### src/rtl/msgdma2axi4_bridge.sv
// Bridges an mSGDMA Avalon-MM read agent and write agent onto one AXI4 manager port.
// Writes are serialised through a two-state command/data FSM; reads are passed straight
// through with only an outstanding-burst limit.
module msgdma2axi4_bridge #(
    parameter int unsigned DATA_W     = 256,
    parameter int unsigned ADDR_W     = 36,
    parameter int unsigned BCNT_W     = 8,
    parameter int unsigned MAX_WR_OUT = 4,
    parameter int unsigned MAX_RD_OUT = 4,
    parameter logic [3:0]  AXCACHE    = 4'b0000,
    parameter logic [2:0]  AXPROT     = 3'b011
) (
    input  logic                clk,
    input  logic                reset,

    // Avalon-MM read agent
    input  logic [ADDR_W-1:0]   s0_read_address,
    input  logic                s0_read_read,
    input  logic [DATA_W/8-1:0] s0_read_byteenable,
    input  logic [BCNT_W-1:0]   s0_read_burstcount,
    output logic [DATA_W-1:0]   s0_read_readdata,
    output logic                s0_read_readdatavalid,
    output logic                s0_read_waitrequest,

    // Avalon-MM write agent
    input  logic [ADDR_W-1:0]   s1_write_address,
    input  logic                s1_write_write,
    input  logic [DATA_W/8-1:0] s1_write_byteenable,
    input  logic [DATA_W-1:0]   s1_write_writedata,
    input  logic [BCNT_W-1:0]   s1_write_burstcount,
    output logic                s1_write_waitrequest,

    // AXI4 manager: write address
    output logic [0:0]          m0_awid,
    output logic [ADDR_W-1:0]   m0_awaddr,
    output logic [7:0]          m0_awlen,
    output logic [2:0]          m0_awsize,
    output logic [1:0]          m0_awburst,
    output logic                m0_awlock,
    output logic [3:0]          m0_awcache,
    output logic [2:0]          m0_awprot,
    output logic                m0_awvalid,
    input  logic                m0_awready,
    // write data
    output logic [DATA_W-1:0]   m0_wdata,
    output logic [DATA_W/8-1:0] m0_wstrb,
    output logic                m0_wlast,
    output logic                m0_wvalid,
    input  logic                m0_wready,
    // write response
    input  logic [0:0]          m0_bid,
    input  logic [1:0]          m0_bresp,
    input  logic                m0_bvalid,
    output logic                m0_bready,
    // read address
    output logic [0:0]          m0_arid,
    output logic [ADDR_W-1:0]   m0_araddr,
    output logic [7:0]          m0_arlen,
    output logic [2:0]          m0_arsize,
    output logic [1:0]          m0_arburst,
    output logic                m0_arlock,
    output logic [3:0]          m0_arcache,
    output logic [2:0]          m0_arprot,
    output logic                m0_arvalid,
    input  logic                m0_arready,
    // read data
    input  logic [0:0]          m0_rid,
    input  logic [DATA_W-1:0]   m0_rdata,
    input  logic [1:0]          m0_rresp,
    input  logic                m0_rlast,
    input  logic                m0_rvalid,
    output logic                m0_rready,

    // status
    input  logic                err_clear,
    output logic                wr_err,
    output logic                rd_err,
    output logic                wr_idle,
    output logic                rd_idle
);

    localparam logic [2:0] AxSize = 3'($clog2(DATA_W / 8));
    localparam logic [3:0] MaxWr  = 4'(MAX_WR_OUT);
    localparam logic [3:0] MaxRd  = 4'(MAX_RD_OUT);

    typedef enum logic {W_CMD, W_DATA} wr_state_e;

    wr_state_e         state_q, state_d;
    logic [BCNT_W-1:0] beats_q, beats_d;
    logic [3:0]        wr_out_q, wr_out_d;
    logic [3:0]        rd_out_q, rd_out_d;
    logic              wr_err_q, wr_err_d;
    logic              rd_err_q, rd_err_d;

    logic              wr_room, rd_room;
    logic              aw_hs, b_hs, ar_hs, r_last_hs;
    logic [BCNT_W-1:0] wr_bcnt_eff;

    // burstcount 0 is treated as a single beat; len is truncated to the 8-bit AXI field
    function automatic logic [7:0] axi_len(input logic [BCNT_W-1:0] bc);
        logic [8:0] ext;
        ext = 9'(bc);
        if (ext == 9'd0) begin
            return 8'd0;
        end
        return 8'(ext - 9'd1);
    endfunction

    assign wr_room     = (wr_out_q < MaxWr);
    assign rd_room     = (rd_out_q < MaxRd);
    assign wr_bcnt_eff = (s1_write_burstcount == '0) ? BCNT_W'(1) : s1_write_burstcount;

    // Fixed AXI attributes and pass-through fields
    assign m0_awid    = 1'b0;
    assign m0_awaddr  = s1_write_address;
    assign m0_awlen   = axi_len(s1_write_burstcount);
    assign m0_awsize  = AxSize;
    assign m0_awburst = 2'b01;
    assign m0_awlock  = 1'b0;
    assign m0_awcache = AXCACHE;
    assign m0_awprot  = AXPROT;
    assign m0_wdata   = s1_write_writedata;
    assign m0_wstrb   = s1_write_byteenable;
    assign m0_wlast   = (beats_q == BCNT_W'(1));
    assign m0_bready  = 1'b1;

    assign m0_arid    = 1'b0;
    assign m0_araddr  = s0_read_address;
    assign m0_arlen   = axi_len(s0_read_burstcount);
    assign m0_arsize  = AxSize;
    assign m0_arburst = 2'b01;
    assign m0_arlock  = 1'b0;
    assign m0_arcache = AXCACHE;
    assign m0_arprot  = AXPROT;
    assign m0_arvalid = s0_read_read & rd_room;
    assign m0_rready  = 1'b1;

    assign s0_read_waitrequest   = ~(m0_arready & rd_room);
    assign s0_read_readdata      = m0_rdata;
    assign s0_read_readdatavalid = m0_rvalid;

    assign aw_hs     = m0_awvalid & m0_awready;
    assign b_hs      = m0_bvalid;
    assign ar_hs     = m0_arvalid & m0_arready;
    assign r_last_hs = m0_rvalid & m0_rlast;

    assign wr_err  = wr_err_q;
    assign rd_err  = rd_err_q;
    assign wr_idle = (state_q == W_CMD) & (wr_out_q == 4'd0);
    assign rd_idle = (rd_out_q == 4'd0);

    // Write FSM next state and the write-side handshake outputs
    always_comb begin
        state_d              = state_q;
        beats_d              = beats_q;
        m0_awvalid           = 1'b0;
        m0_wvalid            = 1'b0;
        s1_write_waitrequest = 1'b1;
        case (state_q)
            W_CMD: begin
                // held low during reset so nothing is offered before the bridge is live
                m0_awvalid = s1_write_write & wr_room & ~reset;
                if (m0_awvalid && m0_awready) begin
                    beats_d = wr_bcnt_eff;
                    state_d = W_DATA;
                end
            end
            W_DATA: begin
                m0_wvalid            = s1_write_write;
                s1_write_waitrequest = ~m0_wready;
                if (m0_wvalid && m0_wready) begin
                    beats_d = beats_q - BCNT_W'(1);
                    if (beats_q == BCNT_W'(1)) begin
                        state_d = W_CMD;
                    end
                end
            end
            default: state_d = W_CMD;
        endcase
    end

    // Outstanding counters saturate at 0 so a spurious response cannot wrap them
    always_comb begin
        wr_out_d = wr_out_q;
        rd_out_d = rd_out_q;
        if (aw_hs && !b_hs) begin
            wr_out_d = wr_out_q + 4'd1;
        end else if (!aw_hs && b_hs && (wr_out_q != 4'd0)) begin
            wr_out_d = wr_out_q - 4'd1;
        end
        if (ar_hs && !r_last_hs) begin
            rd_out_d = rd_out_q + 4'd1;
        end else if (!ar_hs && r_last_hs && (rd_out_q != 4'd0)) begin
            rd_out_d = rd_out_q - 4'd1;
        end
    end

    // Sticky error flags; a new error beats a simultaneous clear
    always_comb begin
        wr_err_d = (b_hs & m0_bresp[1]) | (wr_err_q & ~err_clear);
        rd_err_d = (m0_rvalid & m0_rresp[1]) | (rd_err_q & ~err_clear);
    end

    // State registers
    always_ff @(posedge clk or posedge reset) begin
        if (reset) begin
            state_q  <= W_CMD;
            beats_q  <= '0;
            wr_out_q <= 4'd0;
            rd_out_q <= 4'd0;
            wr_err_q <= 1'b0;
            rd_err_q <= 1'b0;
        end else begin
            state_q  <= state_d;
            beats_q  <= beats_d;
            wr_out_q <= wr_out_d;
            rd_out_q <= rd_out_d;
            wr_err_q <= wr_err_d;
            rd_err_q <= rd_err_d;
        end
    end

    // IDs are single-valued and read byte enables have no AXI counterpart
    logic unused_inputs;
    assign unused_inputs = ^{s0_read_byteenable, m0_bid, m0_rid, m0_bresp[0], m0_rresp[0]};

endmodule

### config.mk
export PLATFORM = asap7
export DESIGN_NAME = msgdma2axi4_bridge
export DESIGN_NICKNAME = d
export VERILOG_FILES = /design/src/rtl/msgdma2axi4_bridge.sv
export SDC_FILE = /design/constraint.sdc
export NUM_CORES = 1
export LEC_CHECK = 0
export ABC_AREA = 1
export BUFFER_PORTS_ARGS = -buffer_cell BUFx2_ASAP7_75t_R
export CAP_MARGIN = 25
export CORE_AREA = 1.2 1.2 44.9 45.1
export CORNER = TC
export CTS_CLUSTER_DIAMETER = 50
export CTS_CLUSTER_SIZE = 40
export DETAILED_ROUTE_END_ITERATION = 8
export DIE_AREA = 0 0 46.1 46.3
export GPL_TIMING_DRIVEN = 0
export SYNTH_ARGS = -nofsm -noshare
export SYNTH_HDL_FRONTEND = slang
export SYNTH_SLANG_ARGS = --single-unit
### constraint.sdc
# times in ps, capacitances in fF
create_clock -name clk -period 325 [get_ports clk]
set_clock_uncertainty 5 [all_clocks]
set_input_delay 65 -clock clk [delete_from_list [all_inputs] [get_ports clk]]
set_output_delay 65 -clock clk [all_outputs]
set_load 1 [all_outputs]
### asap7_excerpts/config.mk
# Excerpt of asap7/config.mk
# A value set with ?= is a default, which the design's own settings replace.
export DONT_USE_CELLS          = *x1p*_ASAP7* *xp*_ASAP7*
export DONT_USE_CELLS          += SDF* ICG*
export MIN_ROUTING_LAYER       ?= M2
export MIN_CLK_ROUTING_LAYER   ?= M4
export MAX_ROUTING_LAYER       ?= M7
### asap7_excerpts/tech.lef
# Excerpt of asap7/lef/asap7_tech_1x_201209.lef
LAYER M2
  TYPE ROUTING ;
  DIRECTION HORIZONTAL ;
  WIDTH 0.018 ;
  PITCH 0.045 0.036 ;
END M2
LAYER M3
  TYPE ROUTING ;
  DIRECTION VERTICAL ;
  PITCH 0.036 ;
  WIDTH 0.018 ;
END M3
LAYER M4
  TYPE ROUTING ;
  DIRECTION HORIZONTAL ;
  PITCH 0.048 ;
  WIDTH 0.024 ;
END M4
LAYER M5
  TYPE ROUTING ;
  DIRECTION VERTICAL ;
  PITCH 0.048 ;
  WIDTH 0.024 ;
END M5
LAYER M6
  TYPE ROUTING ;
  DIRECTION HORIZONTAL ;
  PITCH 0.064 ;
  WIDTH 0.032 ;
END M6
LAYER M7
  TYPE ROUTING ;
  DIRECTION VERTICAL ;
  PITCH 0.064 ;
  WIDTH 0.032 ;
  TYPE ROUTING ;
  DIRECTION VERTICAL ;
END M7
# Excerpt of asap7/lef/asap7sc7p5t_28_R_1x_220121a.lef
SITE asap7sc7p5t
  CLASS CORE ;
  SIZE 0.054 BY 0.270 ;
END asap7sc7p5t
### asap7_excerpts/setRC.tcl
# Excerpt of asap7/setRC.tcl
# kohm/um and fF/um, for estimates until the routed wires are extracted.
set_layer_rc -layer M2 -resistance 4.62311E-02 -capacitance 1.84542E-01
set_layer_rc -layer M3 -resistance 3.63251E-02 -capacitance 1.53955E-01
set_layer_rc -layer M4 -resistance 2.03083E-02 -capacitance 1.89434E-01
set_layer_rc -layer M5 -resistance 1.93005E-02 -capacitance 1.71593E-01
set_layer_rc -layer M6 -resistance 1.18619E-02 -capacitance 1.76146E-01
set_layer_rc -layer M7 -resistance 1.25311E-02 -capacitance 1.47030E-01
set_wire_rc -signal -resistance 3.23151E-02 -capacitance 1.73323E-01
set_wire_rc -clock -resistance 5.13971E-02 -capacitance 1.44549E-01
### asap7_excerpts/cells.lib
/* An excerpt, not the whole library; the values are those that the flow read. Cells: for some kinds
   of gate, the type with the most total area after synthesis (run 1). It also covers part of the
   worst setup path after layout (run 1). Some of that path's arcs have their delay table, with only
   the index points near the path's slews and loads. All files have the units and conditions of the
   first. Everything else is left out. */
/* asap7/lib/NLDM/asap7sc7p5t_INVBUF_RVT_TT_nldm_220122.lib.gz */
library (asap7sc7p5t_INVBUF_RVT_TT_nldm_211120) {
  delay_model : table_lookup;
  capacitive_load_unit (1,ff);
  leakage_power_unit : "1pW";
  time_unit : "1ps";
  voltage_unit : "1V";
  input_threshold_pct_fall : 50;
  input_threshold_pct_rise : 50;
  nom_temperature : 25;
  nom_voltage : 0.7;
  output_threshold_pct_fall : 50;
  output_threshold_pct_rise : 50;
  slew_lower_threshold_pct_fall : 10;
  slew_lower_threshold_pct_rise : 10;
  slew_upper_threshold_pct_fall : 90;
  slew_upper_threshold_pct_rise : 90;
  operating_conditions (PVT_0P7V_25C) {
    process : 1;
    temperature : 25;
    voltage : 0.7;
  }
  lu_table_template (delay_template_7x7_x1) {
    variable_1 : input_net_transition;
    variable_2 : total_output_net_capacitance;
  }
  cell (BUFx2_ASAP7_75t_R) {
    area : 0.0729;
    leakage_power () {
      value : 136.426;
    }
    pin (Y) {
      direction : output;
      function : "A";
    }
    pin (A) {
      direction : input;
      capacitance : 0.534279;
    }
  }
  cell (BUFx3_ASAP7_75t_R) {
    area : 0.08748;
    pin (Y) {
      direction : output;
      function : "A";
      timing () {
        related_pin : "A";
        timing_sense : positive_unate;
        timing_type : combinational;
        cell_fall (delay_template_7x7_x1) {
          index_1 ("5, 10, 20");
          index_2 ("1.44, 2.88");
          values ( \
            "16.6395, 18.8667", \
            "18.3329, 20.5664", \
            "22.0225, 24.2364" \
          );
        }
      }
    }
    pin (A) {
      direction : input;
      capacitance : 0.62959;
    }
  }
  cell (INVx1_ASAP7_75t_R) {
    area : 0.04374;
    leakage_power () {
      value : 51.1588;
    }
    pin (Y) {
      direction : output;
      function : "!A";
      timing () {
        related_pin : "A";
        timing_sense : negative_unate;
        timing_type : combinational;
        cell_fall (delay_template_7x7_x1) {
          index_1 ("10, 20, 40");
          index_2 ("1.44, 2.88, 5.76");
          values ( \
            "10.1596, 14.8368, 24.1492", \
            "13.3743, 18.4017, 27.697", \
            "17.8226, 24.5832, 35.049" \
          );
        }
      }
    }
    pin (A) {
      direction : input;
      capacitance : 0.619928;
    }
  }
}
/* asap7/lib/NLDM/asap7sc7p5t_OA_RVT_TT_nldm_211120.lib.gz */
library (asap7sc7p5t_OA_RVT_TT_nldm_211120) {
  lu_table_template (delay_template_7x7_x1) {
    variable_1 : input_net_transition;
    variable_2 : total_output_net_capacitance;
  }
  cell (OA21x2_ASAP7_75t_R) {
    area : 0.10206;
    pin (Y) {
      direction : output;
      function : "(A1 * B) + (A2 * B)";
      timing () {
        related_pin : "A1";
        timing_sense : positive_unate;
        timing_type : combinational;
        cell_fall (delay_template_7x7_x1) {
          index_1 ("10, 20");
          index_2 ("1.44, 2.88, 5.76");
          values ( \
            "25.1168, 28.5936, 34.3381", \
            "27.6404, 31.1131, 36.8611" \
          );
        }
      }
    }
    pin (A1) {
      direction : input;
      capacitance : 0.554684;
    }
    pin (A2) {
      direction : input;
      capacitance : 0.584891;
    }
    pin (B) {
      direction : input;
      capacitance : 0.572654;
    }
  }
}
/* asap7/lib/NLDM/asap7sc7p5t_SEQ_RVT_TT_nldm_220123.lib */
library (asap7sc7p5t_SEQ_RVT_TT_nldm_220123) {
  cell (DFFASRHQNx1_ASAP7_75t_R) {
    area : 0.37908;
    leakage_power () {
      value : 288.555;
    }
    pin (QN) {
      direction : output;
      function : "IQN";
    }
    pin (CLK) {
      direction : input;
      capacitance : 0.462899;
    }
    pin (D) {
      direction : input;
      capacitance : 0.561679;
    }
    pin (RESETN) {
      direction : input;
      capacitance : 0.73979;
    }
    pin (SETN) {
      direction : input;
      capacitance : 1.07945;
    }
    ff (IQN,IQNN) {
      clear : "!SETN";
      clocked_on : "CLK";
      next_state : "!D";
      preset : "!RESETN";
    }
  }
}
/* asap7/lib/NLDM/asap7sc7p5t_SIMPLE_RVT_TT_nldm_211120.lib.gz */
library (asap7sc7p5t_SIMPLE_RVT_TT_nldm_211120) {
  lu_table_template (delay_template_7x7_x1) {
    variable_1 : input_net_transition;
    variable_2 : total_output_net_capacitance;
  }
  cell (NAND2x1_ASAP7_75t_R) {
    area : 0.08748;
    leakage_power () {
      value : 91.2355;
    }
    pin (Y) {
      direction : output;
      function : "(!A) + (!B)";
    }
    pin (A) {
      direction : input;
      capacitance : 0.990183;
    }
    pin (B) {
      direction : input;
      capacitance : 0.990331;
    }
  }
  cell (NOR2x1_ASAP7_75t_R) {
    area : 0.08748;
    pin (Y) {
      direction : output;
      function : "(!A * !B)";
      timing () {
        related_pin : "B";
        timing_sense : negative_unate;
        timing_type : combinational;
        cell_rise (delay_template_7x7_x1) {
          index_1 ("20, 40, 80");
          index_2 ("1.44, 2.88, 5.76");
          values ( \
            "15.8252, 21.623, 32.8967", \
            "20.4139, 27.8606, 39.4473", \
            "26.358, 36.3008, 51.8688" \
          );
        }
      }
    }
    pin (A) {
      direction : input;
      capacitance : 1.00136;
    }
    pin (B) {
      direction : input;
      capacitance : 1.01718;
    }
  }
}
After elaboration in Yosys (flattened, before gate mapping)
Index checks and enable logic that the tools add are counted.

word-level totals
  flip-flop bits (word level) = 19

operators by class
  add/sub/neg operators = 7
  $lt $le $gt $ge = 2
  equality and inequality tests = 3
  muxes and demuxes = 21
  bitwise operators = 19
  reduce and logical (&&, ||, !) cells = 21

operators with widths
  kind                                                  number
  2-to-1 mux 8 bit                                      7
  subtractor 8 x 1 -> 8 bit (second input constant)     3
  zero test 8 bit                                       2
  2-to-1 mux 4 bit                                      4
  case mux 8 bit (2 select lines)                       1
  bitwise AND 1 bit                                     12
  adder 4 x 1 -> 4 bit (second input constant)          2
  equality test 8 x 1 -> 1 bit (second input constant)  1
  logical AND 1 bit                                     8
  zero test 4 bit                                       2
  < comparator 4 x 3 -> 1 bit (second input constant)   2
  2-to-1 mux 1 bit                                      8
  nonzero test 4 bit                                    2
  subtractor 4 x 1 -> 4 bit (second input constant)     2
  NOT 1 bit                                             5
  zero test 1 bit                                       4
  != test 2 x 1 -> 1 bit (second input constant)        2
  nonzero test 2 bit                                    2
  bitwise OR 1 bit                                      2
  case mux 1 bit (2 select lines)                       1
  AND reduction 2 bit                                   1

Longest topological paths before layout
Gate-level depths: netlist (run 1).

  depth after elaboration = 10
  gate-level depth with buffers = 9
  mapped depth without buffers = 9

Least setup slack after synthesis (run 1)
OpenSTA, ideal clock, no wires.

  kind = input port to flip-flop
  from = input reset
  to = register wr_out_q[1]
  library setup time = 28.4 ps
  data arrival time = 262.0 ps
  setup slack = 29.6 ps
  cell stages on the path = 8
  path through = INVx4 > NAND2x1 > OR3x2 > NOR2x2 > NAND2x2 > FAx1 > AO21x1 > OAI21x1

between the ends
  word-level cells in the longest chain between the ends = 8
  elaborated cells between the ends (all ways) = 10
  classes of those cells = mux (2); bitwise (3); reduce/logical (5)

RTL lines
  what                                 RTL line  text
  start: declaration                   14        input logic reset,
  NOT 1 bit (*)                        162       m0_awvalid = s1_write_write & wr_room & ~reset;
  bitwise AND 1 bit (*)                162
  2-to-1 mux 1 bit (*)                 159       case (state_q)
  bitwise AND 1 bit (*)                142       assign aw_hs = m0_awvalid & m0_awready;
  zero test 1 bit                      188       end else if (!aw_hs && b_hs && (wr_out_q != 4'd0)) begin
  logical AND 1 bit (2 in series)      188
  nonzero test 2 bit (no source line)  -
  end signal: assignment               216       wr_out_q <= wr_out_d;
  end: declaration                     90        logic [3:0] wr_out_q, wr_out_d;

Mark *: on every way between the ends. The rest lies on a longest branch, timed or not.
A chain may end at the register's enable or synchronous reset.

Worst setup path in the final report (run 1)
  from = input s0_read_burstcount[2]
  to = output m0_arlen[6]

between the ends
  word-level cells in the longest chain between the ends = 3
  elaborated cells between the ends (all ways) = 4
  classes of those cells = add/sub (1); mux (2); reduce/logical (1)

RTL lines
  what                                                                               RTL line  text
  start: declaration                                                                 20        input logic [BCNT_W-1:0] s0_read_burstcount,
  parallel branches: the longest is 2 deep, another holds subtractor 8 x 1 -> 8 bit  -
  2-to-1 mux 8 bit (*)                                                               106       return 8'(ext - 9'd1);
  end: declaration                                                                   58        output logic [7:0] m0_arlen,

Mark *: on every way between the ends.

Cells and area after synthesis (run 1), for the excerpt's cell types
cells by type
  cell type         number  area of all instances (um2)
  BUFx2             650     47.385
  DFFASRHQNx1       19      7.203
  NAND2x1           20      1.750
  INVx1             36      1.575
  NOR2x1            14      1.225
  OA21x2            11      1.123
  BUFx3             1       0.087
  other types (26)  95      11.227
  all cells         846     71.573

Slew, load and delay along the final worst setup path (run 1)
With extracted wires. A load is pins plus wire; the timer also models wire resistance, so a delay can differ from the table's value at that load.

start of the path
  kind = input port to output port
  arrival at the input port = 65.0 ps

arc by arc
  cell type  timing arc  edges         input wire delay (ps)  slew at the input (ps)  fanout  load (fF)  arc delay (ps)  output arrival (ps)
  BUFx2      A -> Y      fall -> fall  0.1                    0.3                     3       2.34       18.7            83.8
  OR4x1      C -> Y      fall -> fall  0.1                    12.8                    2       1.83       43.4            127.3
  NOR2x1     B -> Y      fall -> rise  0.1                    22.3                    2       1.72       17.4            144.9
  BUFx3      A -> Y      rise -> rise  0.2                    22.2                    2       1.85       21.6            166.7
  INVx1      A -> Y      rise -> fall  0.2                    10.2                    2       1.85       11.5            178.3
  OA21x2     A1 -> Y     fall -> fall  0.2                    15.3                    1       0.66       24.6            203.0
  AO21x1     B -> Y      fall -> fall  0.0                    8.6                     1       1.88       26.2            229.3
  BUFx3      A -> Y      fall -> fall  0.4                    17.9                    1       2.19       22.2            251.9

end of the path
  data arrival time = 252.5 ps
  required time = 255.0 ps
  setup slack = 2.5 ps

==> metrics.md, run 1 <==
| Metric | Value |
|---|---|
| Outcome | complete, no violations |
| Worst skew pair latency | 38 ps |
| DRC viols | 0 |
| Vias after detailed routing | 10700 |
| Remaining max-slew budget at the tightest pin | 0.734 |
| Total Routing Usage GR | 0.0935 |
| Hold buffer count at CTS | 0 |
| Clock net sink count | 19 |
| CTS tree | built |
| Total wire length after detailed routing | 17.4 mm |
| Die height | 46.3 um |
| GRT Residual Overflow | 0 |
| Post-synthesis cell count | 846 |
| Min cycle time layout | 323 ps |
| Ys Warns | 1 |
| Initial core utilization | 0.0375 |
| Crit path buffers/inverters | 4 |
| Total power draw | 875 uW |
| Number of distinct library cells after synthesis | 33 |
| Number of nets in the finished design | 2262 |
| Critical-path maximum fanout | 3 |
| Startpoint type of the worst setup path | input pin |
| Die outline area | 2130 um2 |
| Fraction of layout cells with a size suffix above 1 | 0.884 |
| Routed length per instance | 8.79 um |
| Worst setup path category | input pin to output port |
| Count of max-cap constraint violations | 0 |
| Count of standard-cell rows | 162 |
| Largest net degree at the start of global routing | 21 |
| Crit. End Element | output port |
| Transition time of the tightest slew-check pin | 85.1 ps |
| Layout Area Growth over Synthesis | 91.3% |
| I/O pin total | 1354 |
| Worst-case setup margin in the final layout | 2.47 ps |
| Total placed instance area | 134 um2 |
| Antenna cells | 0 |
| Pwr/cell area | 6390 nW/um2 |
| CTS max path bufs | 2 |
| Clock transition at the registers of the reported paths | 12 ps |
| Vias per std cell | 5.39 |
| Crit path largest cell delay | 43 ps |
| Fmax | 3100 MHz |
| Netlist area before placement | 71.6 um2 |
| Core area | 1910 um2 |
| Via count of the first global-routing pass | 10300 |
| Chip Width | 46.1 um |
| # setup viols final | 0 |
| First-pass GRT wire length | 19.6 mm |
| Cell with the most instances on the worst path | BUFx3_ASAP7_75t_R |
| Critical-path cell with the highest stage delay | OR4x1_ASAP7_75t_R |
| Placer congestion estimate | 0.596 |
| Worst IR Drop VDD | 1.92 mV |
| Hold Violations, Final | 0 |
| Post-DRT Antenna Nets | 0 |
| Class of the worst hold path | input pin to async pin |
| Final critical-path share of the clock period | 0.992 |
| Worst slack after detailed placement | -51.3 ps |
| Data required, critical path | 255 ps |
| Clock buffers created by TritonCTS | 3 |
| Number of flip-flops and latches in the synthesized netlist | 19 |
| Clock Root Buffer | BUFx16f_ASAP7_75t_R |
| Hpwl dp | 17.2 mm |
| Critical path, cell by cell | BUFx2, OR4x1, NOR2x1, BUFx3, INVx1, OA21x2, AO21x1, BUFx3 |
| Count of input and output buffers | 671 |
| Number of slew-limit violations in the final report | 0 |
| CTS H-Tree Depth | 1 |
| Leakage power figure | 114 nW |
| Synthesized area per cell | 0.0846 um2 |
| Arrival time of the worst setup path | 253 ps |
| Count of TritonRoute iterations in the first routing pass | 4 |
| DRC marker count from the first detailed-route iteration | 118 |
| Fin area | 137 um2 |
| Family with the most delay on the worst path | buffers and inverters |
| Seq/Total Area, Yosys | 0.101 |
| Hold slack final | 36.1 ps |
==> logic make-up after synthesis <==
group                    Yosys count  share of synthesized area
other                              2                    0.00122
buffers and inverters            690                      0.689
XOR/XNOR                          12                     0.0271
AND/OR/NAND/NOR                   73                      0.102
adder cells (fa/ha/maj)            2                    0.00570
AO/OA/AOI/OAI                     48                     0.0739
flip-flops                        19                      0.101
==> repair_timing <==
item	in CTS	in global routing
setup buffers	9	1
pin swaps	7	6
resized for setup	15	4
cloned	0	0
setup endpoints to repair	12	12
==> synth_stat cells <==
cell type	count	share of area
BUFx2_ASAP7_75t_R	650	0.66
INVx1_ASAP7_75t_R	36	0.022
NAND2x1_ASAP7_75t_R	20	0.024
DFFASRHQNx1_ASAP7_75t_R	19	0.10
NOR2x1_ASAP7_75t_R	14	0.017
AND2x2_ASAP7_75t_R	13	0.016
AO21x1_ASAP7_75t_R	12	0.015
OA21x2_ASAP7_75t_R	11	0.016
OAI21x1_ASAP7_75t_R	9	0.015
XOR2x2_ASAP7_75t_R	9	0.020
AOI21x1_ASAP7_75t_R	8	0.013
NOR2x2_ASAP7_75t_R	6	0.012
NAND2x2_ASAP7_75t_R	5	0.010
AND3x1_ASAP7_75t_R	4	0.0049
AOI22x1_ASAP7_75t_R	3	0.0061
NAND3x1_ASAP7_75t_R	3	0.0067
OR3x1_ASAP7_75t_R	3	0.0037
AND4x1_ASAP7_75t_R	2	0.0029
AO21x2_ASAP7_75t_R	2	0.0029
AO22x1_ASAP7_75t_R	2	0.0037
FAx1_ASAP7_75t_R	2	0.0057
XNOR2x2_ASAP7_75t_R	2	0.0045
AND5x1_ASAP7_75t_R	1	0.0016
AO31x2_ASAP7_75t_R	1	0.0033
BUFx3_ASAP7_75t_R	1	0.0012
INVx2_ASAP7_75t_R	1	0.00081
INVx4_ASAP7_75t_R	1	0.0012
INVx6_ASAP7_75t_R	1	0.0016
OR3x2_ASAP7_75t_R	1	0.0014
OR4x1_ASAP7_75t_R	1	0.0014
TIEHIx1_ASAP7_75t_R	1	0.00061
TIELOx1_ASAP7_75t_R	1	0.00061
XOR2x1_ASAP7_75t_R	1	0.0024
==> area by class of cell <==
cell class,count,area [um2]
Clock inverter,1,0.0875
Clock buffer,3,0.962
Tie cell,49,2.14
Fill cell,7459,1770
Sequential cell,19,7.20
Multi-Input combinational cell,135,15.2
Tap cell,406,11.8
Buffer,651,47.5
Inverter,39,1.91
Timing Repair Buffer,681,50.1
==> cell usage in the layout (no fill, tap or decap) <==
cell	n
OR4x1_ASAP7_75t_R	1
NOR2x1_ASAP7_75t_R	14
AOI22x1_ASAP7_75t_R	3
AND4x1_ASAP7_75t_R	2
OAI21x1_ASAP7_75t_R	9
OR3x1_ASAP7_75t_R	3
AO22x1_ASAP7_75t_R	2
AND5x1_ASAP7_75t_R	1
INVx3_ASAP7_75t_R	1
AND3x1_ASAP7_75t_R	4
TIELOx1_ASAP7_75t_R	18
BUFx6f_ASAP7_75t_R	3
BUFx16f_ASAP7_75t_R	3
OA21x2_ASAP7_75t_R	11
INVx6_ASAP7_75t_R	1
XOR2x1_ASAP7_75t_R	1
AND2x2_ASAP7_75t_R	13
NOR2x2_ASAP7_75t_R	6
BUFx2_ASAP7_75t_R	1312
AOI21x1_ASAP7_75t_R	8
BUFx3_ASAP7_75t_R	17
DFFASRHQNx1_ASAP7_75t_R	19
FAx1_ASAP7_75t_R	2
INVx2_ASAP7_75t_R	4
INVx4_ASAP7_75t_R	2
XNOR2x2_ASAP7_75t_R	2
AO21x2_ASAP7_75t_R	2
NAND2x1_ASAP7_75t_R	20
OR3x2_ASAP7_75t_R	1
NAND2x2_ASAP7_75t_R	5
NAND3x2_ASAP7_75t_R	2
INVx1_ASAP7_75t_R	32
AO31x2_ASAP7_75t_R	1
AO21x1_ASAP7_75t_R	12
XOR2x2_ASAP7_75t_R	9
TIEHIx1_ASAP7_75t_R	31
NAND3x1_ASAP7_75t_R	1
==> where the power goes <==
part / internal [mW] / switching (mW)
Sequential: 0.114 / 0.0323
Clock: 0.0654 / 0.0320
Combinational: 0.326 / 0.305
==> stage by stage <==
stage                     utilization  cells  TNS [ps]
after floorplan                     -    893         0
after global placement         0.0704   1970      -305
after detailed placement       0.0704   1970      -369
after CTS                      0.0717   1983         0
after global routing           0.0718   1984     -6.31
final                          0.0718   1984         0
==> layer usage <==
layer,track usage,wire (um),part of all wire,vias to the layer above
M7,0,3,0.00017,-
M6,0.00116,24,0.0014,10
M5,0.111,3580,0.20,42
M4,0.147,4950,0.28,816
M3,0.122,5120,0.29,1780
M2,0.107,3770,0.22,4714
M1,-,-,-,3326
==> sequential cells by signal (all words and copies together), names as in the netlist <==
signal / cells
beats_q: 8
wr_out_q: 4
rd_out_q: 4
state_q: 1
rd_err: 1
wr_err: 1
==> final timing paths <==
check / from / end / slack (ps) / cells past startpoint
max: s0_read_burstcount[2] / m0_arlen[6] / 2 / 8
min: reset / beats_q[2]$_DFFE_PP0P_ / 36 / 2
max reg2reg: wr_out_q[2]$_DFFE_PP0P_ / wr_out_q[1]$_DFFE_PP0P_ / 25 / 7
min reg2reg: wr_out_q[1]$_DFFE_PP0P_ / wr_out_q[1]$_DFFE_PP0P_ / 61 / 1
max in group asynchronous: reset / rd_out_q[0]$_DFFE_PP0P_ / 254 / 2
min in group clk: m0_rresp[1] / rd_err$_DFF_PP0_ / 43 / 2
==> worst reg2reg max path: stages, from the launching register on <==
cell and delay, ps:
DFFASRHQNx1_ASAP7_75t_R 75, NAND2x1_ASAP7_75t_R 28, OR3x2_ASAP7_75t_R 29, NOR2x2_ASAP7_75t_R 22, NAND2x2_ASAP7_75t_R 34, FAx1_ASAP7_75t_R 49, AO21x1_ASAP7_75t_R 29, OAI21x1_ASAP7_75t_R 9
Power figures use the tool's default switching activity.
==> inputs of run 2 (changes only) <==
Settings changed: ABC_AREA 1 to default, BUFFER_PORTS_ARGS -buffer_cell BUFx2_ASAP7_75t_R to -buffer_cell BUFx4_ASAP7_75t_R, CORE_AREA 1.2 1.2 44.9 45.1 to 1.2 1.2 45.4 45.6, DIE_AREA 0 0 46.1 46.3 to 0 0 46.6 46.8, SETUP_SLACK_MARGIN from default to 10.0.
==> run 2 against run 1 <==
  * The flow now finishes with violations (negative setup slack)
  * Sequential power decreased by 17%
  * Highest routed layer is now M6
  * Register-to-register slack got worse by 17 ps
  * Worst setup slack got worse by 3.0 ps
  * Power decreased by 4.3%
==> metrics.md, run 2 <==
| Metric | Value |
|---|---|
| Outcome | complete, but fails checks (was complete, no violations) |
| Failing checks | negative setup slack |
| Clock buffers created by TritonCTS | 3 (unchanged) |
| Seq/Total Area, Yosys | 0.104 (was 0.101) |
| I/O pin total | 1354 (unchanged) |
| Hpwl dp | 17.3 mm (was 17.2 mm) |
| Arrival time of the worst setup path | 256 ps (was 253 ps) |
| Finished Layout Cells | 1972 (was 1984) |
| Combinational share of power | 0.738 (was 0.721) |
| DRC marker count from the first detailed-route iteration | 167 (was 118) |
| Global routing M3 resource utilization | 0.131 (was 0.122) |
| Number of flip-flops and latches in the synthesized netlist | 19 (unchanged) |
| P_sw | 304 uW (was 369 uW) |
| Clock net sink count | 19 (unchanged) |
| Count of TritonRoute iterations in the first routing pass | 4 (unchanged) |
| Clock transition at the registers of the reported paths | 12 ps (about the same) |
| Vias after detailed routing | 10900 (was 10700) |
| Cell Count Post-Placement | 1951 (was 1970) |
| M4 track utilization from global routing | 0.142 (was 0.147) |
| Worst skew pair latency | 38 ps (about the same) |
| Critical-path maximum fanout | 7 (was 3) |
| Unrepaired setup endpoints after global routing | true |
| Synthesized area per cell | 0.0838 um2 (was 0.0846 um2) |
| Count of input and output buffers | 671 (unchanged) |
| Global routing M2 resource utilization | 0.109 (was 0.107) |
| Final standard cell utilization of the core | 0.0803 (was 0.0718) |
| Antenna cells | 0 (unchanged) |
| Hold Violations, Final | 0 (unchanged) |
| M2 WL | 3.85 mm (was 3.77 mm) |
| Fmax | 3070 MHz (was 3100 MHz) |
| Leakage power figure | 152 nW (was 114 nW) |
| Data required, critical path | 255 ps (about the same) |
| Total wire length after detailed routing | 17.7 mm (was 17.4 mm) |
| Clk pwr share | 0.118 (was 0.111) |
| CTS H-Tree Depth | 1 (unchanged) |
| Final critical-path share of the clock period | 1.00 (was 0.992) |
| Most flops, register | beats_q (unchanged) |
| Class of the worst hold path | input pin to async pin (unchanged) |
| Most common cell in the synthesized netlist | BUFx2_ASAP7_75t_R (unchanged) |
| Critical-path cell with the highest stage delay | OR5x1_ASAP7_75t_R (was OR4x1_ASAP7_75t_R) |
| GRT Residual Overflow | 0 (unchanged) |
| Share of flip-flops with an asynchronous set or reset after synthesis | 1.00 (unchanged) |
| R2R cell count | 10 (was 7) |
| Layout filler cell count | 7542 (was 7459) |
| Min cycle time layout | 326 ps (was 323 ps) |
| M3 Routed Length | 5.68 mm (was 5.12 mm) |
| Most crowded layer after global routing | M4 (unchanged) |
| Wire length on M4 | 4.92 mm (was 4.95 mm) |
| Most used standard cells in the synthesized netlist | BUFx2_ASAP7_75t_R (647), INVx1_ASAP7_75t_R (28), DFFASRHQNx1_ASAP7_75t_R (19) (was BUFx2_ASAP7_75t_R (650), INVx1_ASAP7_75t_R (36), NAND2x1_ASAP7_75t_R (20)) |
| Core area | 1940 um2 (was 1910 um2) |
| Total Routing Usage GR | 0.0928 (was 0.0935) |
| Top-area cell type share of the netlist area | 0.682 (was 0.662) |
| Clock Root Buffer | BUFx16f_ASAP7_75t_R (unchanged) |
| Leading cell type in the layout, fill and taps excluded | BUFx4_ASAP7_75t_R (was BUFx2_ASAP7_75t_R) |
| Placer congestion estimate | 0.596 (about the same) |
| Fraction of layout cells with a size suffix above 1 | 0.894 (was 0.884) |
| Number of nets in the finished design | 2248 (was 2262) |
| Register share of total power | 0.144 (was 0.167) |
| Crit path largest cell delay | 50 ps (was 43 ps) |
| Internal portion of total power | 533 uW (was 505 uW) |
| Routed length per instance | 8.96 um (was 8.79 um) |
| Hold slack final | 52.3 ps (was 36.1 ps) |
| Ys Warns | 1 (unchanged) |
| Transition time of the tightest slew-check pin | 95.0 ps (was 85.1 ps) |
| Post-synthesis cell count | 825 (was 846) |
| Largest net degree at the start of global routing | 22 (was 21) |
| Die height | 46.8 um (was 46.3 um) |
| Most frequent cells in the layout | BUFx4_ASAP7_75t_R (650), BUFx2_ASAP7_75t_R (647), TIEHIx1_ASAP7_75t_R (31) (was BUFx2_ASAP7_75t_R (1312), INVx1_ASAP7_75t_R (32), TIEHIx1_ASAP7_75t_R (31)) |
| CTS tree | built (unchanged) |
| Hold buffer count at CTS | 0 (unchanged) |
| Biggest registers after layout | beats_q x8, rd_out_q x4, wr_out_q x4 (unchanged) |
| Pwr/cell area | 5370 nW/um2 (was 6390 nW/um2) |
| Post-DRT Antenna Nets | 0 (unchanged) |
| Number of distinct library cells after synthesis | 31 (was 33) |
| Chip Width | 46.6 um (was 46.1 um) |
| Cell types with the largest area share after synthesis | BUFx2_ASAP7_75t_R (68%), DFFASRHQNx1_ASAP7_75t_R (10%), OA21x2_ASAP7_75t_R (2.4%) (was BUFx2_ASAP7_75t_R (66%), DFFASRHQNx1_ASAP7_75t_R (10%), NAND2x1_ASAP7_75t_R (2.4%)) |
| Critical path, cell by cell | BUFx12f, OR5x1, OR2x2, OR3x2, AND2x2, BUFx4f (was BUFx2, OR4x1, NOR2x1, BUFx3, INVx1, OA21x2, AO21x1, BUFx3) |
| Startpoint type of the worst setup path | input pin (unchanged) |
| Remaining max-slew budget at the tightest pin | 0.703 (was 0.734) |
| Vias per std cell | 5.51 (was 5.39) |
| Total placed instance area | 152 um2 (was 134 um2) |
| Number of slew-limit violations in the final report | 0 (unchanged) |
| Flip-flop count of the largest register after layout | 8 (unchanged) |
| First-pass GRT wire length | 19.9 mm (was 19.6 mm) |
| Initial core utilization | 0.0356 (was 0.0375) |
| Most instantiated flip-flop cell in the synthesis netlist | DFFASRHQNx1_ASAP7_75t_R (unchanged) |
| Worst setup path category | input pin to output port (unchanged) |
| CTS max path bufs | 2 (unchanged) |
| Netlist area before placement | 69.1 um2 (was 71.6 um2) |
| Via count of the first global-routing pass | 10300 (about the same) |
| Crit. End Element | output port (unchanged) |
| Worst-case setup margin in the final layout | -0.545 ps (was 2.47 ps) |
| Cell type contributing the most total cell area after synthesis | BUFx2_ASAP7_75t_R (unchanged) |
| Count of standard-cell rows | 163 (was 162) |
| Die outline area | 2180 um2 (was 2130 um2) |
| # setup viols final | 2 (was 0) |
| Worst IR Drop VDD | 1.82 mV (was 1.92 mV) |
| Worst reg2reg path endpoint | wr_out_q[1]$_DFFE_PP0P_ (unchanged) |
| Layout Area Growth over Synthesis | 126% (was 91.3%) |
| Fin area | 156 um2 (was 137 um2) |
| DRC viols | 0 (unchanged) |
| Switching power as a share of total power | 0.364 (was 0.422) |
| Count of max-cap constraint violations | 0 (unchanged) |
| FF-to-FF setup slack | 8 ps (was 25 ps) |
| Launch instance of the worst register-to-register path | state_q$_DFF_PP0_ (was wr_out_q[2]$_DFFE_PP0P_) |
-- run 2: cell types whose count changed in the layout (fill, tap and decap cells not counted), sizes merged, moves of 7 or more --
cell,delta
NAND2,-17
NOR2,-14
AND3,+11
INV,-10
XOR2,-9
BUF,+7
-- run 2: power groups by stage --
stage | clock network [mW] | logic (mW) | registers (mW)
after floorplan | 0 | 0.258 | 0.123
after global placement | 0 | 0.598 | 0.125
after detailed placement | 0 | 0.604 | 0.128
after CTS | 0.101 | 0.637 | 0.120
after global routing | 0.103 | 0.657 | 0.122
final | 0.0989 | 0.617 | 0.121
-- run 2: repair_timing --
action | CTS | global route
gates resized for setup | 47 | 9
endpoints found under the setup margin | 18 | 17
setup buffers | 17 | 1
pin swaps | 17 | 9
-- run 2: how the worst max path moves through the flow --
stage	depth (start not counted)	end	from	slack, ps
detailed placement	6	m0_awlen[0]	s1_write_burstcount[4]	-55
global placement	6	m0_awlen[0]	s1_write_burstcount[4]	-53
CTS	6	m0_awlen[0]	s1_write_burstcount[2]	-3
finish	6	m0_awlen[3]	s1_write_burstcount[2]	-0.5
floorplan	10	wr_out_q[1]$_DFFE_PP0P_	wr_out_q[3]$_DFFE_PP0P_	-15
global route	6	m0_awlen[0]	s1_write_burstcount[2]	-8
-- run 2: logic make-up after synthesis --
family                     share of synthesized area
and+or+nand+nor                               0.0920
AOI/OAI and AO/OA                             0.0747
xor gates and xnor gates                      0.0139
other                                        0.00127
buffers and inverters                          0.708
adders and majority gates                    0.00591
DFF                                            0.104
-- run 2: routing by layer --
layer / up-vias / part of all wire
M7: - / 0
M6: 0 / 0.00011
M5: 22 / 0.18
M4: 843 / 0.28
M3: 1981 / 0.32
M2: 4692 / 0.22
M1: 3328 / -
-- run 2: through the flow --
stage / setup WS (ps) / setup TNS [ps] / power [mW]
floorplan: -15.4 / -15.4 / 0.381
global placement: -53.3 / -449 / 0.723
CTS: -3.08 / -3.08 / 0.857
global route: -8.14 / -42.0 / 0.882
finish: -0.545 / -0.976 / 0.837
detailed placement: -55.2 / -522 / 0.732
-- run 2: final cells by class --
cell class,instances,area [um2],area share
Timing Repair Buffer,689,71.5,0.458
Buffer,650,47.5,0.305
Multi-Input combinational cell,124,13.3,0.0852
Tap cell,408,11.9,0.0763
Sequential cell,19,7.20,0.0462
Tie cell,49,2.14,0.0137
Inverter,29,1.33,0.00851
Clock buffer,3,0.962,0.00617
Clock inverter,1,0.0875,0.000561
-- run 2: worst max-delay path, delay by kind of cell --
family / cells / cell delay (ps)
buffers and inverters: 2 / 33
AND/OR/NAND/NOR: 4 / 153
==> inputs of run 3 (changes only) <==
Settings changed: TNS_END_PERCENT from default to 1.
==> run 3 against run 2 <==
  * The run now ends clean
  * Via count barely moved
  * Critical path depth did not move
  * Core utilization barely moved
  * Clock power barely moved
  * Flip-flop and latch count did not move
  * Critical path type unchanged
  * Critical endpoint unchanged
  * Largest power group unchanged
==> metrics.md, run 3 (synthesized netlist as in run 2, its figures left out) <==
| Metric | Value |
|---|---|
| Biggest registers after layout | beats_q x8, rd_out_q x4, wr_out_q x4 (unchanged) |
| Unrepaired setup endpoints after global routing | true (unchanged) |
| Leakage power figure | 151 nW (was 152 nW) |
| Clock net sink count | 19 (unchanged) |
| Placer congestion estimate | 0.596 (unchanged) |
| Hold buffer count at CTS | 0 (unchanged) |
| Launch instance of the worst register-to-register path | state_q$_DFF_PP0_ (unchanged) |
| R2R cell count | 10 (unchanged) |
| DRC viols | 0 (unchanged) |
| Wire length on M4 | 4.90 mm (was 4.92 mm) |
| Vias per std cell | 5.53 (was 5.51) |
| Hpwl dp | 17.3 mm (unchanged) |
| Worst IR Drop VDD | 1.87 mV (was 1.82 mV) |
| CTS H-Tree Depth | 1 (unchanged) |
| Total wire length after detailed routing | 17.6 mm (was 17.7 mm) |
| Crit. End Element | output port (unchanged) |
| Fmax | 3080 MHz (was 3070 MHz) |
| Initial core utilization | 0.0356 (unchanged) |
| FF-to-FF setup slack | 6 ps (was 8 ps) |
| Core area | 1940 um2 (unchanged) |
| Arrival time of the worst setup path | 255 ps (was 256 ps) |
| Clock Root Buffer | BUFx16f_ASAP7_75t_R (unchanged) |
| Outcome | complete, no violations (was complete, but fails checks) |
| Worst skew pair latency | 39 ps (was 38 ps) |
| Die height | 46.8 um (unchanged) |
| Layout filler cell count | 7536 (was 7542) |
| Critical-path maximum fanout | 7 (unchanged) |
| CTS max path bufs | 2 (unchanged) |
| M2 WL | 3.86 mm (was 3.85 mm) |
| Clock transition at the registers of the reported paths | 12 ps (about the same) |
| Count of TritonRoute iterations in the first routing pass | 4 (unchanged) |
| Pwr/cell area | 5370 nW/um2 (about the same) |
| Layout Area Growth over Synthesis | 125% (was 126%) |
| GRT Residual Overflow | 0 (unchanged) |
| Startpoint type of the worst setup path | input pin (unchanged) |
| CTS tree | built (unchanged) |
| Chip Width | 46.6 um (unchanged) |
| CP Launch Point | s1_write_burstcount[2] (unchanged) |
| Routed length per instance | 8.97 um (was 8.96 um) |
| DRC marker count from the first detailed-route iteration | 172 (was 167) |
| Final critical-path share of the clock period | 0.999 (was 1.00) |
| Worst reg2reg path endpoint | wr_out_q[1]$_DFFE_PP0P_ (unchanged) |
| Clock buffers created by TritonCTS | 3 (unchanged) |
| Leading cell type in the layout, fill and taps excluded | BUFx4_ASAP7_75t_R (unchanged) |
| Worst setup path category | input pin to output port (unchanged) |
| Count of max-cap constraint violations | 0 (unchanged) |
| Most flops, register | beats_q (unchanged) |
| Die outline area | 2180 um2 (unchanged) |
| Via count of the first global-routing pass | 10300 (about the same) |
| Number of slew-limit violations in the final report | 0 (unchanged) |
| Most frequent cells in the layout | BUFx4_ASAP7_75t_R (650), BUFx2_ASAP7_75t_R (647), TIEHIx1_ASAP7_75t_R (31) (unchanged) |
| # setup viols final | 0 (was 2) |
| Class of the worst hold path | input pin to flop (was input pin to async pin) |
| Total Routing Usage GR | 0.0928 (about the same) |
| Post-DRT Antenna Nets | 0 (unchanged) |
| Fraction of layout cells with a size suffix above 1 | 0.894 (about the same) |
| M3 Routed Length | 5.67 mm (was 5.68 mm) |
| Vias after detailed routing | 10900 (about the same) |
| Count of input and output buffers | 671 (unchanged) |
| First-pass GRT wire length | 19.9 mm (about the same) |
| Hold Violations, Final | 0 (unchanged) |
| Largest net degree at the start of global routing | 22 (unchanged) |
| Transition time of the tightest slew-check pin | 98.3 ps (was 95.0 ps) |
| Number of nets in the finished design | 2244 (was 2248) |
| Worst Setup EP | m0_awlen[3] (unchanged) |
| Antenna cells | 0 (unchanged) |
| Hold slack final | 52.3 ps (about the same) |
| I/O pin total | 1354 (unchanged) |
| Min cycle time layout | 325 ps (was 326 ps) |
| Data required, critical path | 255 ps (about the same) |
| Remaining max-slew budget at the tightest pin | 0.693 (was 0.703) |
| Flip-flop count of the largest register after layout | 8 (unchanged) |
| Cell Count Post-Placement | 1951 (unchanged) |
| Count of standard-cell rows | 163 (unchanged) |
| Finished Layout Cells | 1968 (was 1972) |
run 3: changes by cell type in the layout (fill, tap and decap cells not counted):
cell / change
AND2x4_ASAP7_75t_R: -2
AND2x2_ASAP7_75t_R: +2
BUFx6f_ASAP7_75t_R: +1
BUFx12f_ASAP7_75t_R: -1
BUFx3_ASAP7_75t_R: -4
run 3: how the worst min path moves through the flow:
stage,cells past startpoint,slack (ps),from,end
final,2,52,m0_bresp[1],wr_err$_DFF_PP0_
after global routing,2,51,m0_bresp[1],wr_err$_DFF_PP0_
after CTS,2,52,m0_bresp[1],wr_err$_DFF_PP0_
after detailed placement,1,64,beats_q[5]$_DFFE_PP0P_,beats_q[5]$_DFFE_PP0P_
after global placement,1,61,beats_q[5]$_DFFE_PP0P_,beats_q[5]$_DFFE_PP0P_
after floorplan,1,58,beats_q[5]$_DFFE_PP0P_,beats_q[5]$_DFFE_PP0P_
run 3: area by class of cell:
class | instances | area (um2) | area share
Buffer | 650 | 47.5 | 0.306
Clock buffer | 3 | 0.962 | 0.00619
Clock inverter | 1 | 0.0875 | 0.000563
Inverter | 29 | 1.33 | 0.00854
Multi-Input combinational cell | 124 | 13.2 | 0.0847
Sequential cell | 19 | 7.20 | 0.0464
Tap cell | 408 | 11.9 | 0.0766
Tie cell | 49 | 2.14 | 0.0138
Timing Repair Buffer | 685 | 71.0 | 0.457
run 3: critical path, stage by stage:
cell	delay, ps
BUFx12f_ASAP7_75t_R	14
OR5x1_ASAP7_75t_R	49
OR2x2_ASAP7_75t_R	28
OR3x2_ASAP7_75t_R	47
AND2x2_ASAP7_75t_R	28
BUFx4f_ASAP7_75t_R	18
run 3: report_power, final:
part	switching, mW	total [mW]	internal [mW]
registers	0.0254	0.123	0.0979
logic	0.245	0.611	0.366
clock network	0.0345	0.100	0.0655
total	0.305	0.834	0.529
run 3: routing by layer:
layer,GRT usage,share of wire,vias up
M5,0.0982,0.18,26
M4,0.142,0.28,846
M2,0.109,0.22,4716
M7,0,0,-
M1,-,-,3320
M3,0.131,0.32,1967
M6,0.0000283,0.00028,0
run 3: what timing repair did:
item                                    4_1_cts  5_1_grt
resized for setup                            46        7
setup buffers                                14        0
endpoints found under the hold margin         0        0
pin swaps                                    14        8
endpoints found under the setup margin       18       16
run 3: metrics by stage:
step	setup TNS, ps	setup slack, ps	power, mW	cell area (um2)	utilization
3_5_place_dp	-522	-55.2	0.732	152	0.0781
6_report	0	0.251	0.834	155	0.0800
5_1_grt	-38.3	-8.13	0.878	155	0.0800
2_1_floorplan	-15.4	-15.4	0.381	71.2	-
4_1_cts	-3.29	-3.27	0.854	155	0.0799
3_3_place_gp	-449	-53.3	0.723	152	0.0781
